<file path="config.mk">
export PLATFORM = ihp-sg13g2
export DESIGN_NAME = instruction_fetch
export DESIGN_NICKNAME = d
export VERILOG_FILES = /design/src/rtl/rv32i_types.sv /design/src/rtl/instruction_fetch.sv
export SDC_FILE = /design/constraint.sdc
export NUM_CORES = 1
export LEC_CHECK = 0
export ABC_AREA = 1
export BUFFER_PORTS_ARGS = -buffer_cell sg13g2_buf_4
export CELL_PAD_IN_SITES_DETAIL_PLACEMENT = 2
export CELL_PAD_IN_SITES_GLOBAL_PLACEMENT = 2
export CORE_ASPECT_RATIO = 1.75
export CORE_MARGIN = 25
export CORE_UTILIZATION = 35
export CTS_CLUSTER_SIZE = 6
export DETAILED_ROUTE_END_ITERATION = 6
export GPL_ROUTABILITY_DRIVEN = 0
export GPL_TIMING_DRIVEN = 0
export PLACE_DENSITY = 0.78
export SYNTH_ARGS = -nofsm -noshare
export SYNTH_HDL_FRONTEND = slang
export SYNTH_SLANG_ARGS = --single-unit
</file>
<file path="constraint.sdc">
create_clock -name clk -period 3.4 [get_ports clk]
set_input_delay 0.34 -clock clk [delete_from_list [all_inputs] [get_ports clk]]
set_output_delay 0.34 -clock clk [all_outputs]
set_load 0.005 [all_outputs]
</file>
<file path="src/rtl/rv32i_types.sv">
// Shared rv32i core types: instruction-fetch FSM states, the canonical NOP and
// a PC increment helper.
package rv32i_types;

  typedef enum logic [1:0] {
    FETCH = 2'd0,
    HOLD  = 2'd1,
    DRAIN = 2'd2
  } if_state_t;

  localparam logic [31:0] RV32I_NOP = 32'h0000_0013;

  // Sequential PC step; wraps modulo 2^32
  function automatic logic [31:0] pc_next_seq(input logic [31:0] pc);
    return pc + 32'd4;
  endfunction

endpackage

</file>
<file path="src/rtl/instruction_fetch.sv">
// rv32i fetch stage: PC, I-cache request, hold buffer and redirect draining.
// Optional IF_PERF_EN adds saturating fetch/stall counters.
module instruction_fetch
  import rv32i_types::*;
#(
  parameter logic [31:0] RESET_PC = 32'h0000_0060
) (
  input  logic        clk,
  input  logic        rst,
  input  logic        MA_stall,
  input  logic        pc_redirect,
  input  logic [31:0] redirect_target,
  input  logic        icache_resp,
  input  logic [31:0] icache_rdata,
  output logic        icache_read,
  output logic [31:0] icache_address,
  output logic [31:0] PC_out,
  output logic [31:0] instruction_out,
`ifdef IF_PERF_EN
  output logic [31:0] perf_fetch_count,
  output logic [31:0] perf_stall_count,
`endif
  output logic        IF_stall
);

  if_state_t   state_q, state_d;
  logic [31:0] pc_q, pc_d;
  logic [31:0] hold_q, hold_d;
  logic [31:0] tgt_q, tgt_d;
  logic [31:0] pc_out_q, pc_out_d;
  logic [31:0] instr_q, instr_d;
  logic        accept;
  logic        redirect;
  logic [31:0] target;

  assign redirect = pc_redirect && !MA_stall;
  assign target   = redirect_target & 32'hFFFF_FFFC;

  assign icache_read     = (state_q == FETCH || state_q == DRAIN) && !rst;
  assign icache_address  = pc_q;
  assign IF_stall        = ((state_q == FETCH || state_q == DRAIN) && !icache_resp)
                           || (state_q == DRAIN);
  assign PC_out          = pc_out_q;
  assign instruction_out = instr_q;

  always_comb begin
    state_d  = state_q;
    pc_d     = pc_q;
    hold_d   = hold_q;
    tgt_d    = tgt_q;
    pc_out_d = pc_out_q;
    instr_d  = instr_q;
    accept   = 1'b0;
    if (redirect) begin
      pc_out_d = 32'h0;
      instr_d  = RV32I_NOP;
    end
    case (state_q)
      FETCH: begin
        if (redirect) begin
          if (icache_resp) begin
            pc_d = target;
          end else begin
            tgt_d   = target;
            state_d = DRAIN;
          end
        end else if (icache_resp) begin
          if (!MA_stall) begin
            pc_out_d = pc_q;
            instr_d  = icache_rdata;
            pc_d     = pc_next_seq(pc_q);
            accept   = 1'b1;
          end else begin
            hold_d  = icache_rdata;
            state_d = HOLD;
          end
        end
      end
      HOLD: begin
        if (redirect) begin
          pc_d    = target;
          state_d = FETCH;
        end else if (!MA_stall) begin
          pc_out_d = pc_q;
          instr_d  = hold_q;
          pc_d     = pc_next_seq(pc_q);
          accept   = 1'b1;
          state_d  = FETCH;
        end
      end
      DRAIN: begin
        // A newer redirect replaces the pending target; the in-flight word is discarded.
        if (redirect) tgt_d = target;
        if (icache_resp) begin
          pc_d    = redirect ? target : tgt_q;
          state_d = FETCH;
        end
      end
      default: state_d = FETCH;
    endcase
  end

  always_ff @(posedge clk) begin
    if (rst) begin
      state_q  <= FETCH;
      pc_q     <= RESET_PC;
      hold_q   <= 32'h0;
      tgt_q    <= 32'h0;
      pc_out_q <= 32'h0;
      instr_q  <= RV32I_NOP;
    end else begin
      state_q  <= state_d;
      pc_q     <= pc_d;
      hold_q   <= hold_d;
      tgt_q    <= tgt_d;
      pc_out_q <= pc_out_d;
      instr_q  <= instr_d;
    end
  end

`ifdef IF_PERF_EN
  logic [31:0] fetch_cnt_q, fetch_cnt_d;
  logic [31:0] stall_cnt_q, stall_cnt_d;

  always_comb begin
    fetch_cnt_d = fetch_cnt_q;
    stall_cnt_d = stall_cnt_q;
    if (accept && fetch_cnt_q != 32'hFFFF_FFFF) fetch_cnt_d = fetch_cnt_q + 32'd1;
    if (IF_stall && stall_cnt_q != 32'hFFFF_FFFF) stall_cnt_d = stall_cnt_q + 32'd1;
  end

  always_ff @(posedge clk) begin
    if (rst) begin
      fetch_cnt_q <= 32'h0;
      stall_cnt_q <= 32'h0;
    end else begin
      fetch_cnt_q <= fetch_cnt_d;
      stall_cnt_q <= stall_cnt_d;
    end
  end

  assign perf_fetch_count = fetch_cnt_q;
  assign perf_stall_count = stall_cnt_q;
`else
  logic unused_accept;
  assign unused_accept = accept;
`endif

endmodule

</file>
<file path="ihp-sg13g2_excerpts/config.mk">
# Some lines of ihp-sg13g2/config.mk
# A value set with ?= is a default, which the design's own settings replace.
export DONT_USE_CELLS += \
sg13g2_lgcp_1 \
sg13g2_sighold \
sg13g2_slgcp_1 \
sg13g2_dfrbp_2
export CORE_MARGIN ?= 17.5
export PLACE_DENSITY ?= 0.65
export MIN_ROUTING_LAYER    ?= Metal2
export MAX_ROUTING_LAYER    ?= Metal5
</file>
<file path="ihp-sg13g2_excerpts/tech.lef">
# Some lines of ihp-sg13g2/lef/sg13g2_tech.lef
LAYER Metal1
  TYPE ROUTING ;
  DIRECTION HORIZONTAL ;
  PITCH 0.42 ;
  WIDTH 0.16 ;
END Metal1
LAYER Metal2
  TYPE ROUTING ;
  DIRECTION VERTICAL ;
  PITCH 0.48 ;
  WIDTH 0.20 ;
END Metal2
LAYER Metal3
  TYPE ROUTING ;
  DIRECTION HORIZONTAL ;
  PITCH 0.42 ;
  WIDTH 0.20 ;
END Metal3
LAYER Metal4
  TYPE ROUTING ;
  DIRECTION VERTICAL ;
  PITCH 0.48 ;
  WIDTH 0.20 ;
END Metal4
LAYER Metal5
  TYPE ROUTING ;
  DIRECTION HORIZONTAL ;
  PITCH 0.42 ;
  WIDTH 0.20 ;
END Metal5
# Some lines of ihp-sg13g2/lef/sg13g2_stdcell.lef
SITE CoreSite
  CLASS CORE ;
  SIZE 0.48 BY 3.78 ;
END CoreSite
</file>
<file path="ihp-sg13g2_excerpts/setRC.tcl">
# Some lines of ihp-sg13g2/setRC.tcl
# kohm/um and pF/um, for estimates until the routed wires are extracted.
set_layer_rc -layer Metal2 -resistance 2.53519E-03 -capacitance 1.69121E-04
set_layer_rc -layer Metal3 -resistance 1.54329E-03 -capacitance 1.82832E-04
set_layer_rc -layer Metal4 -resistance 6.31424E-04 -capacitance 1.66454E-04
set_layer_rc -layer Metal5 -resistance 6.84051E-04 -capacitance 8.57431E-05
set_wire_rc -signal -resistance 2.07259E-03 -capacitance 1.73072E-04
set_wire_rc -clock -resistance 2.48603E-03 -capacitance 1.44812E-04
</file>
<file path="ihp-sg13g2_excerpts/cells.lib">
/* An excerpt, not the whole library; the values are those that the flow read. It holds, for a
   selection of cell families, the type with the most total area after synthesis. It also covers
   part of the worst setup path after synthesis. Some of that path's arcs have their delay table, in
   full. Of an arc's conditions, only those that set its delay on the path are kept. Further tables
   are examples, with their first few index points only. Everything else is left out. */
/* ihp-sg13g2/lib/sg13g2_stdcell_typ_1p20V_25C.lib */
library (sg13g2_stdcell_typ_1p20V_25C) {
  delay_model : table_lookup;
  capacitive_load_unit (1,pf);
  leakage_power_unit : "1pW";
  time_unit : "1ns";
  voltage_unit : "1V";
  input_threshold_pct_fall : 50;
  input_threshold_pct_rise : 50;
  nom_temperature : 25;
  nom_voltage : 1.2;
  output_threshold_pct_fall : 50;
  output_threshold_pct_rise : 50;
  slew_lower_threshold_pct_fall : 20;
  slew_lower_threshold_pct_rise : 20;
  slew_upper_threshold_pct_fall : 80;
  slew_upper_threshold_pct_rise : 80;
  operating_conditions (sg13g2_stdcell_typ_1p20V_25C) {
    process : 1;
    temperature : 25;
    voltage : 1.2;
  }
  power_lut_template (POWER_7x7ds1) {
    variable_1 : input_transition_time;
    variable_2 : total_output_net_capacitance;
  }
  lu_table_template (TIMING_DELAY_7x7ds1) {
    variable_1 : input_net_transition;
    variable_2 : total_output_net_capacitance;
  }
  power_lut_template (passive_POWER_7x1ds1) {
    variable_1 : input_transition_time;
  }
  cell (sg13g2_a21oi_1) {
    area : 9.072;
    cell_leakage_power : 114.477;
    pin (Y) {
      direction : "output";
      function : "!((A1*A2)+B1)";
      internal_power () {
        related_pin : "B1";
        rise_power (POWER_7x7ds1) {
          index_1 ("0.0186, 0.0966");
          index_2 ("0.001, 0.0234");
          values ( \
            "0.00220478, 0.00264468", \
            "0.00214634, 0.00240001" \
          );
        }
      }
    }
    pin (A1) {
      direction : "input";
      capacitance : 0.00301392;
    }
    pin (A2) {
      direction : "input";
      capacitance : 0.00304949;
    }
    pin (B1) {
      direction : "input";
      capacitance : 0.00287829;
    }
  }
  cell (sg13g2_dfrbpq_1) {
    area : 48.9888;
    cell_leakage_power : 510.516;
    pin (Q) {
      direction : "output";
      function : "IQ";
    }
    pin (CLK) {
      direction : "input";
      capacitance : 0.00276968;
      internal_power () {
        rise_power (passive_POWER_7x1ds1) {
          index_1 ("0.0186, 0.0966");
          values ( \
            "0.0110468, 0.0106605" \
          );
        }
      }
    }
    pin (D) {
      direction : "input";
      capacitance : 0.00141962;
    }
    pin (RESET_B) {
      direction : "input";
      capacitance : 0.00508666;
    }
    ff (IQ,IQN) {
      clear : "RESET_B'";
      clocked_on : "CLK";
      next_state : "D";
    }
  }
  cell (sg13g2_inv_1) {
    area : 5.4432;
    cell_leakage_power : 63.0032;
    pin (Y) {
      direction : "output";
      function : "!(A)";
    }
    pin (A) {
      direction : "input";
      capacitance : 0.00286745;
    }
  }
  cell (sg13g2_nand2_1) {
    area : 7.2576;
    cell_leakage_power : 81.2456;
    pin (Y) {
      direction : "output";
      function : "!(A*B)";
    }
    pin (A) {
      direction : "input";
      capacitance : 0.00288593;
    }
    pin (B) {
      direction : "input";
      capacitance : 0.00297812;
    }
  }
  cell (sg13g2_nor2_1) {
    area : 7.2576;
    cell_leakage_power : 82.9235;
    pin (Y) {
      direction : "output";
      function : "!(A+B)";
    }
    pin (A) {
      direction : "input";
      capacitance : 0.00304068;
    }
    pin (B) {
      direction : "input";
      capacitance : 0.00291906;
    }
  }
  cell (sg13g2_nor3_2) {
    area : 16.3296;
    pin (Y) {
      direction : "output";
      function : "!(A+B+C)";
      timing () {
        related_pin : "C";
        timing_sense : negative_unate;
        timing_type : combinational;
        cell_rise (TIMING_DELAY_7x7ds1) {
          index_1 ("0.0186, 0.0966, 0.174, 0.3294, 0.6408, 1.263, 2.5074");
          index_2 ("0.001, 0.0468, 0.078, 0.1296, 0.216, 0.36, 0.6");
          values ( \
            "0.0462979, 0.253526, 0.390759, 0.617562, 0.997037, 1.62928, 2.68308", \
            "0.0695274, 0.282839, 0.420789, 0.648393, 1.02916, 1.66096, 2.71514", \
            "0.0837911, 0.313448, 0.451341, 0.678827, 1.05892, 1.69223, 2.74592", \
            "0.103388, 0.372808, 0.514885, 0.74282, 1.1224, 1.75539, 2.80949", \
            "0.131708, 0.469908, 0.631673, 0.872589, 1.25616, 1.88833, 2.94145", \
            "0.171893, 0.606864, 0.806901, 1.08925, 1.50625, 2.1514, 3.20189", \
            "0.229713, 0.794729, 1.05377, 1.40776, 1.91268, 2.63493, 3.73142" \
          );
        }
      }
    }
    pin (A) {
      direction : "input";
      capacitance : 0.00575969;
    }
    pin (B) {
      direction : "input";
      capacitance : 0.0057518;
    }
    pin (C) {
      direction : "input";
      capacitance : 0.00557185;
    }
  }
  cell (sg13g2_xor2_1) {
    area : 14.5152;
    pin (X) {
      direction : "output";
      function : "(A^B)";
      timing () {
        related_pin : "B";
        timing_sense : positive_unate;
        timing_type : combinational;
        when : "!A";
        cell_fall (TIMING_DELAY_7x7ds1) {
          index_1 ("0.0186, 0.0966, 0.174, 0.3294, 0.6408, 1.263, 2.5074");
          index_2 ("0.001, 0.0234, 0.039, 0.0648, 0.108, 0.18, 0.3");
          values ( \
            "0.0809645, 0.141876, 0.177067, 0.234528, 0.330408, 0.490294, 0.756544", \
            "0.112178, 0.174534, 0.210026, 0.267472, 0.363279, 0.522967, 0.78912", \
            "0.133433, 0.197358, 0.233275, 0.290774, 0.386687, 0.546587, 0.812502", \
            "0.163567, 0.230612, 0.266597, 0.324382, 0.420676, 0.5805, 0.846538", \
            "0.203263, 0.277128, 0.313833, 0.37142, 0.467291, 0.6271, 0.893498", \
            "0.253888, 0.337879, 0.376417, 0.43392, 0.530161, 0.689753, 0.955462", \
            "0.313236, 0.417072, 0.460775, 0.52154, 0.618794, 0.779204, 1.04564" \
          );
        }
      }
    }
    pin (A) {
      direction : "input";
      capacitance : 0.00574527;
    }
    pin (B) {
      direction : "input";
      capacitance : 0.00513561;
    }
  }
}
</file>
# --- The excerpt's cells in the synthesized netlist ---
synth_cell_usage:
  columns: ["cell", "n", "area_um2"]
  rows:
  - ["dfrbpq_1", 162, 7936.2]
  - ["a21oi_1", 119, 1079.6]
  - ["nor2_1", 122, 885.4]
  - ["nand2_1", 120, 870.9]
  - ["inv_1", 145, 789.3]
  - ["nor3_2", 4, 65.3]
  - ["xor2_1", 1, 14.5]
  - ["types not in the excerpt (18)", 325, 3474.7]
  - ["all cells", 998, 15115.9]

# --- Slew, load and delay along the worst setup path after synthesis ---
# OpenSTA, ideal clock, no wires.
synth_launch:
  path_kind: "reg2reg"
  launch_clock_arrival_ns: 0.0000
synth_path_arcs:
  columns: ["cell", "pins", "edges", "input_transition_ns", "fanout", "output_load_pF", "cell_delay_ns"]
  rows:
  - ["dfrbpq_1", "CLK -> Q", "rise -> rise", 0.0000, 5, 0.0198, 0.2019]
  - ["nand2_2", "B -> Y", "rise -> fall", 0.0892, 4, 0.0140, 0.0866]
  - ["nor3_2", "C -> Y", "fall -> rise", 0.0623, 2, 0.0058, 0.0815]
  - ["nand4_1", "A -> Y", "rise -> fall", 0.0792, 4, 0.0140, 0.1846]
  - ["nor3_2", "C -> Y", "fall -> rise", 0.1902, 2, 0.0058, 0.1104]
  - ["nand4_1", "A -> Y", "rise -> fall", 0.0982, 4, 0.0140, 0.1919]
  - ["nor3_2", "C -> Y", "fall -> rise", 0.1916, 4, 0.0111, 0.1376]
  - ["nand4_1", "A -> Y", "rise -> fall", 0.1282, 4, 0.0140, 0.2020]
  - ["nor3_2", "C -> Y", "fall -> rise", 0.1953, 3, 0.0088, 0.1263]
  - ["nand3_1", "A -> Y", "rise -> fall", 0.1155, 4, 0.0140, 0.1620]
  - ["nor2_2", "B -> Y", "fall -> rise", 0.1475, 4, 0.0144, 0.1146]
  - ["nand2_2", "A -> Y", "rise -> fall", 0.0970, 2, 0.0080, 0.0672]
  - ["xor2_1", "B -> X", "fall -> fall", 0.0497, 1, 0.0032, 0.0993]
  - ["o21ai_1", "A2 -> Y", "fall -> rise", 0.0471, 1, 0.0029, 0.0830]
  - ["nand2_1", "A -> Y", "rise -> fall", 0.0723, 1, 0.0059, 0.0690]
  - ["a21oi_2", "A1 -> Y", "fall -> rise", 0.0545, 1, 0.0014, 0.0553]
synth_path_end:
  t_arrival_ns: 1.9732
  t_required_ns: 3.2778
  path_slack_ns: 1.3045

==> results.cfg <==
[outcome]
status = complete, but fails checks
failed_checks = fanout limit

[critical_path]
crit_family = simple AND/OR/NAND/NOR gates
end_kind = register
crit_required_ns = 3.66
timing.setup.critical_path_class = reg2reg
cp_slowest_cell = nand4_1
r2r_slack_ns = 0.51
cpPeakStageDelay_ns = 0.32
reg2regPathDepth = 18
critPathBufInv = 1
path_cells = nand2_2, nor3_2, nand4_1, nor3_2, nand4_1, nor3_2, nand4_1, buf_4, nor3_2, nand3_1, nor2_2, nand3_1, nand2_1, nand2_1, nand2_1, nand2_1, nand2_2, a21oi_2
cp.arrival_ns = 3.14
r2r-end = icache_address[31]
startpoint_type = register
r2r_start = icache_address[3]
crit_path_max_fanout = 5

[clock_tree]
h-tree-depth = 5
cts_resized = 0
cts_made_buffers = 49
root_buffer = buf_8
clk_pin_slew_worst_paths_ns = 0.03
clock_latency_ns = 0.39
cts.sinks = 162
clock_path_buffers = 3
cts_tree = done

[route]
metal4WireLength_um = 1060
wl_um = 48200
wl_metal2_um = 28600
metal3_length_um = 18500
ant_nets = 0
drc_errors = 0
dr.pass1.iters = 5
drtIter0Drc = 534
vias_per_cell = 5.75
avgRoutedWirePerCell_um = 33.3
vias = 8302

[global_route]
antenna_found_initial = 0
grt_max_degree = 17
track_usage_pct = 9.71
grt_pass1_wl_um = 71700
grt_pass1_vias = 8933
overflow = 0

[layout]
syn_to_final_growth_pct = 36.8
nFillCells = 2813
nNetsFinal = 1513
antenna_cells = 0
drive_gt1_share_pct = 16.1

[die]
rows = 72
die_height_um = 325
tap_cells = 0
pin_count = 167
core_area_sq_um = 42600
die_x_um = 207
initial_utilization_pct = 35.5
die_area_sq_um = 67300

[pwr]
p_sw_w = 0.00103
leakage_nw = 1450
finalPower_w = 0.00536
switching_share_pct = 19.3
p_seq_share_pct = 51.7
p_comb_share_pct = 9.8
intPower_w = 0.00433
power_density_nw_per_um2 = 259
ir_drop_mv = 3.01
clock_power_share_pct = 38.5

[placement]
portBuffers = 162
dp_hpwl_um = 39600
preCtsSetupSlack_ns = 0.368

[synth]
netlist_top_cells_count = dfrbpq_1 (162), inv_1 (145), nor2_1 (122)
synth_top_area_share_pct = 52.5
synth-seq-cells = 162
netlist_area_sq_um = 15100
synth.most_common_cell = dfrbpq_1
synth_comb_area_leader = compound AO/OA/AOI/OAI gates
synth_mux_area_share_pct = 0
postSynthAreaPerCell_sq_um = 15.1
synth_xor_area_share_pct = 0.0960
synthCells = 998
yosysTopAreaCell = dfrbpq_1
synth_cell_types = 25
synth_warnings = 1
ys.flop_type = dfrbpq_1
synth_simple_gate_area_share_pct = 15.1
ys_top_cells_by_area = dfrbpq_1 (53%), a21oi_1 (7.1%), a221oi_1 (6.6%)
synth-compound-area-share_pct = 22.7
ys_seq_area_share_pct = 52.5

[min_path]
min_path_type = in2reg
hold_start = icache_rdata[7]
hold_path_depth = 3
hold_end = hold_q[7]

[sta]
slew_violations = 0
fin_crit_ns = 2.89
worst_pin_slew_ns = 0.354
fin_ws_ns = 0.513
rsz0062_at_grt = no
fmax_mhz = 346
skew_ns = 0.0118
hold_viol_final = 0
maxSlewHeadroom_pct = 85.9
setup_viol = 0
drv_fanout = 1
tns_ns = 0
period_share_pct = 84.9

[job]
cap_violations = 0
registers in the layout, summed over array words and instances (netlist names):
| name | flops |
|---|---|
| PC_out | 32 |
| hold_q | 32 |
| instruction_out | 32 |
| state_q | 2 |
| tgt_q | 32 |
| icache_address | 32 |
worst max-delay path by stage:
stage                     slack, ns                  to  cells past startpoint         startpoint
final                          0.51  icache_address[31]                     18  icache_address[3]
after global routing           0.13  icache_address[31]                     18  icache_address[3]
after CTS                      0.32  icache_address[31]                     17  icache_address[3]
after detailed placement       0.37  icache_address[31]                     17  icache_address[3]
after global placement         0.42  icache_address[31]                     16  icache_address[3]
after floorplan                1.30  icache_address[28]                     15  icache_address[3]
cell type report:
| type | instances | area, sq um | share of cell area (%) |
|---|---|---|---|
| Sequential cell | 162 | 7940 | 38.4 |
| Timing Repair Buffer | 234 | 2880 | 13.9 |
| Multi-Input combinational cell | 612 | 5720 | 27.7 |
| Buffer | 76 | 648 | 3.13 |
| Clock buffer | 49 | 1500 | 7.27 |
| Inverter | 147 | 807 | 3.90 |
| Clock inverter | 2 | 10.9 | 0.0526 |
| Tie cell | 162 | 1180 | 5.68 |
placed cells by master (no fill, tap or decap), types with 16 or more instances in the layout:
master | netlist | routed
a21o_1 | 21 | 21
a21oi_1 | 119 | 119
a221oi_1 | 69 | 69
a22oi_1 | 45 | 45
buf_1 | 69 | 140
buf_16 | 0 | 16
buf_4 | 2 | 165
buf_8 | 5 | 38
dfrbpq_1 | 162 | 162
inv_1 | 145 | 147
nand2_1 | 120 | 120
nand3_1 | 29 | 29
nor2_1 | 122 | 122
o21ai_1 | 60 | 60
tiehi | 1 | 162
power groups by stage:
stage	logic, W	registers (W)	clock network, W
after floorplan	0.000254	0.00278	0
after global placement	0.000479	0.00279	0
after detailed placement	0.000522	0.00279	0
after CTS	0.000527	0.00277	0.00209
after global routing	0.000586	0.00278	0.00218
final	0.000526	0.00277	0.00206
kinds of logic after synthesis:
logic type                Yosys count
xor gates and xnor gates            1
and+or+nand+nor                   294
buffers and inverters             223
DFF                               162
AOI/OAI and AO/OA                 317
other                               1
worst reg2reg max path, stage delays in order, from the launching register on:
cell      delay [ns]
dfrbpq_1        0.25
nand2_2         0.12
nor3_2          0.10
nand4_1         0.29
nor3_2          0.18
nand4_1         0.32
nor3_2          0.25
nand4_1         0.17
buf_4           0.12
nor3_2          0.11
nand3_1         0.24
nor2_2          0.16
nand3_1         0.14
nand2_1         0.06
nand2_1         0.06
nand2_1         0.04
nand2_1         0.06
nand2_2         0.04
a21oi_2         0.06
metrics by stage:
stage          utilization [%]  hold slack [ns]  area, sq um  instances
2_1_floorplan                -            0.265        16300       1159
3_3_place_gp              43.8            0.276        18600       1321
3_5_place_dp              45.0            0.281        19100       1391
4_1_cts                   48.5            0.140        20700       1442
5_1_grt                   48.6            0.122        20700       1444
6_report                  48.6            0.168        20700       1444
per-layer routing:
layer	GRT usage, %	vias up	share of wire (%)
Metal2	26.9	3902	59
Metal5	0	-	0
Metal4	0.103	0	2.2
Metal3	13.2	141	38
Metal1	-	4259	-
what timing repair did:
action / CTS / global route
endpoints found under the setup margin: 0 / 1
setup buffers: 0 / 2
hold buffers: 0 / 0
(Power assumes the default switching activity.)
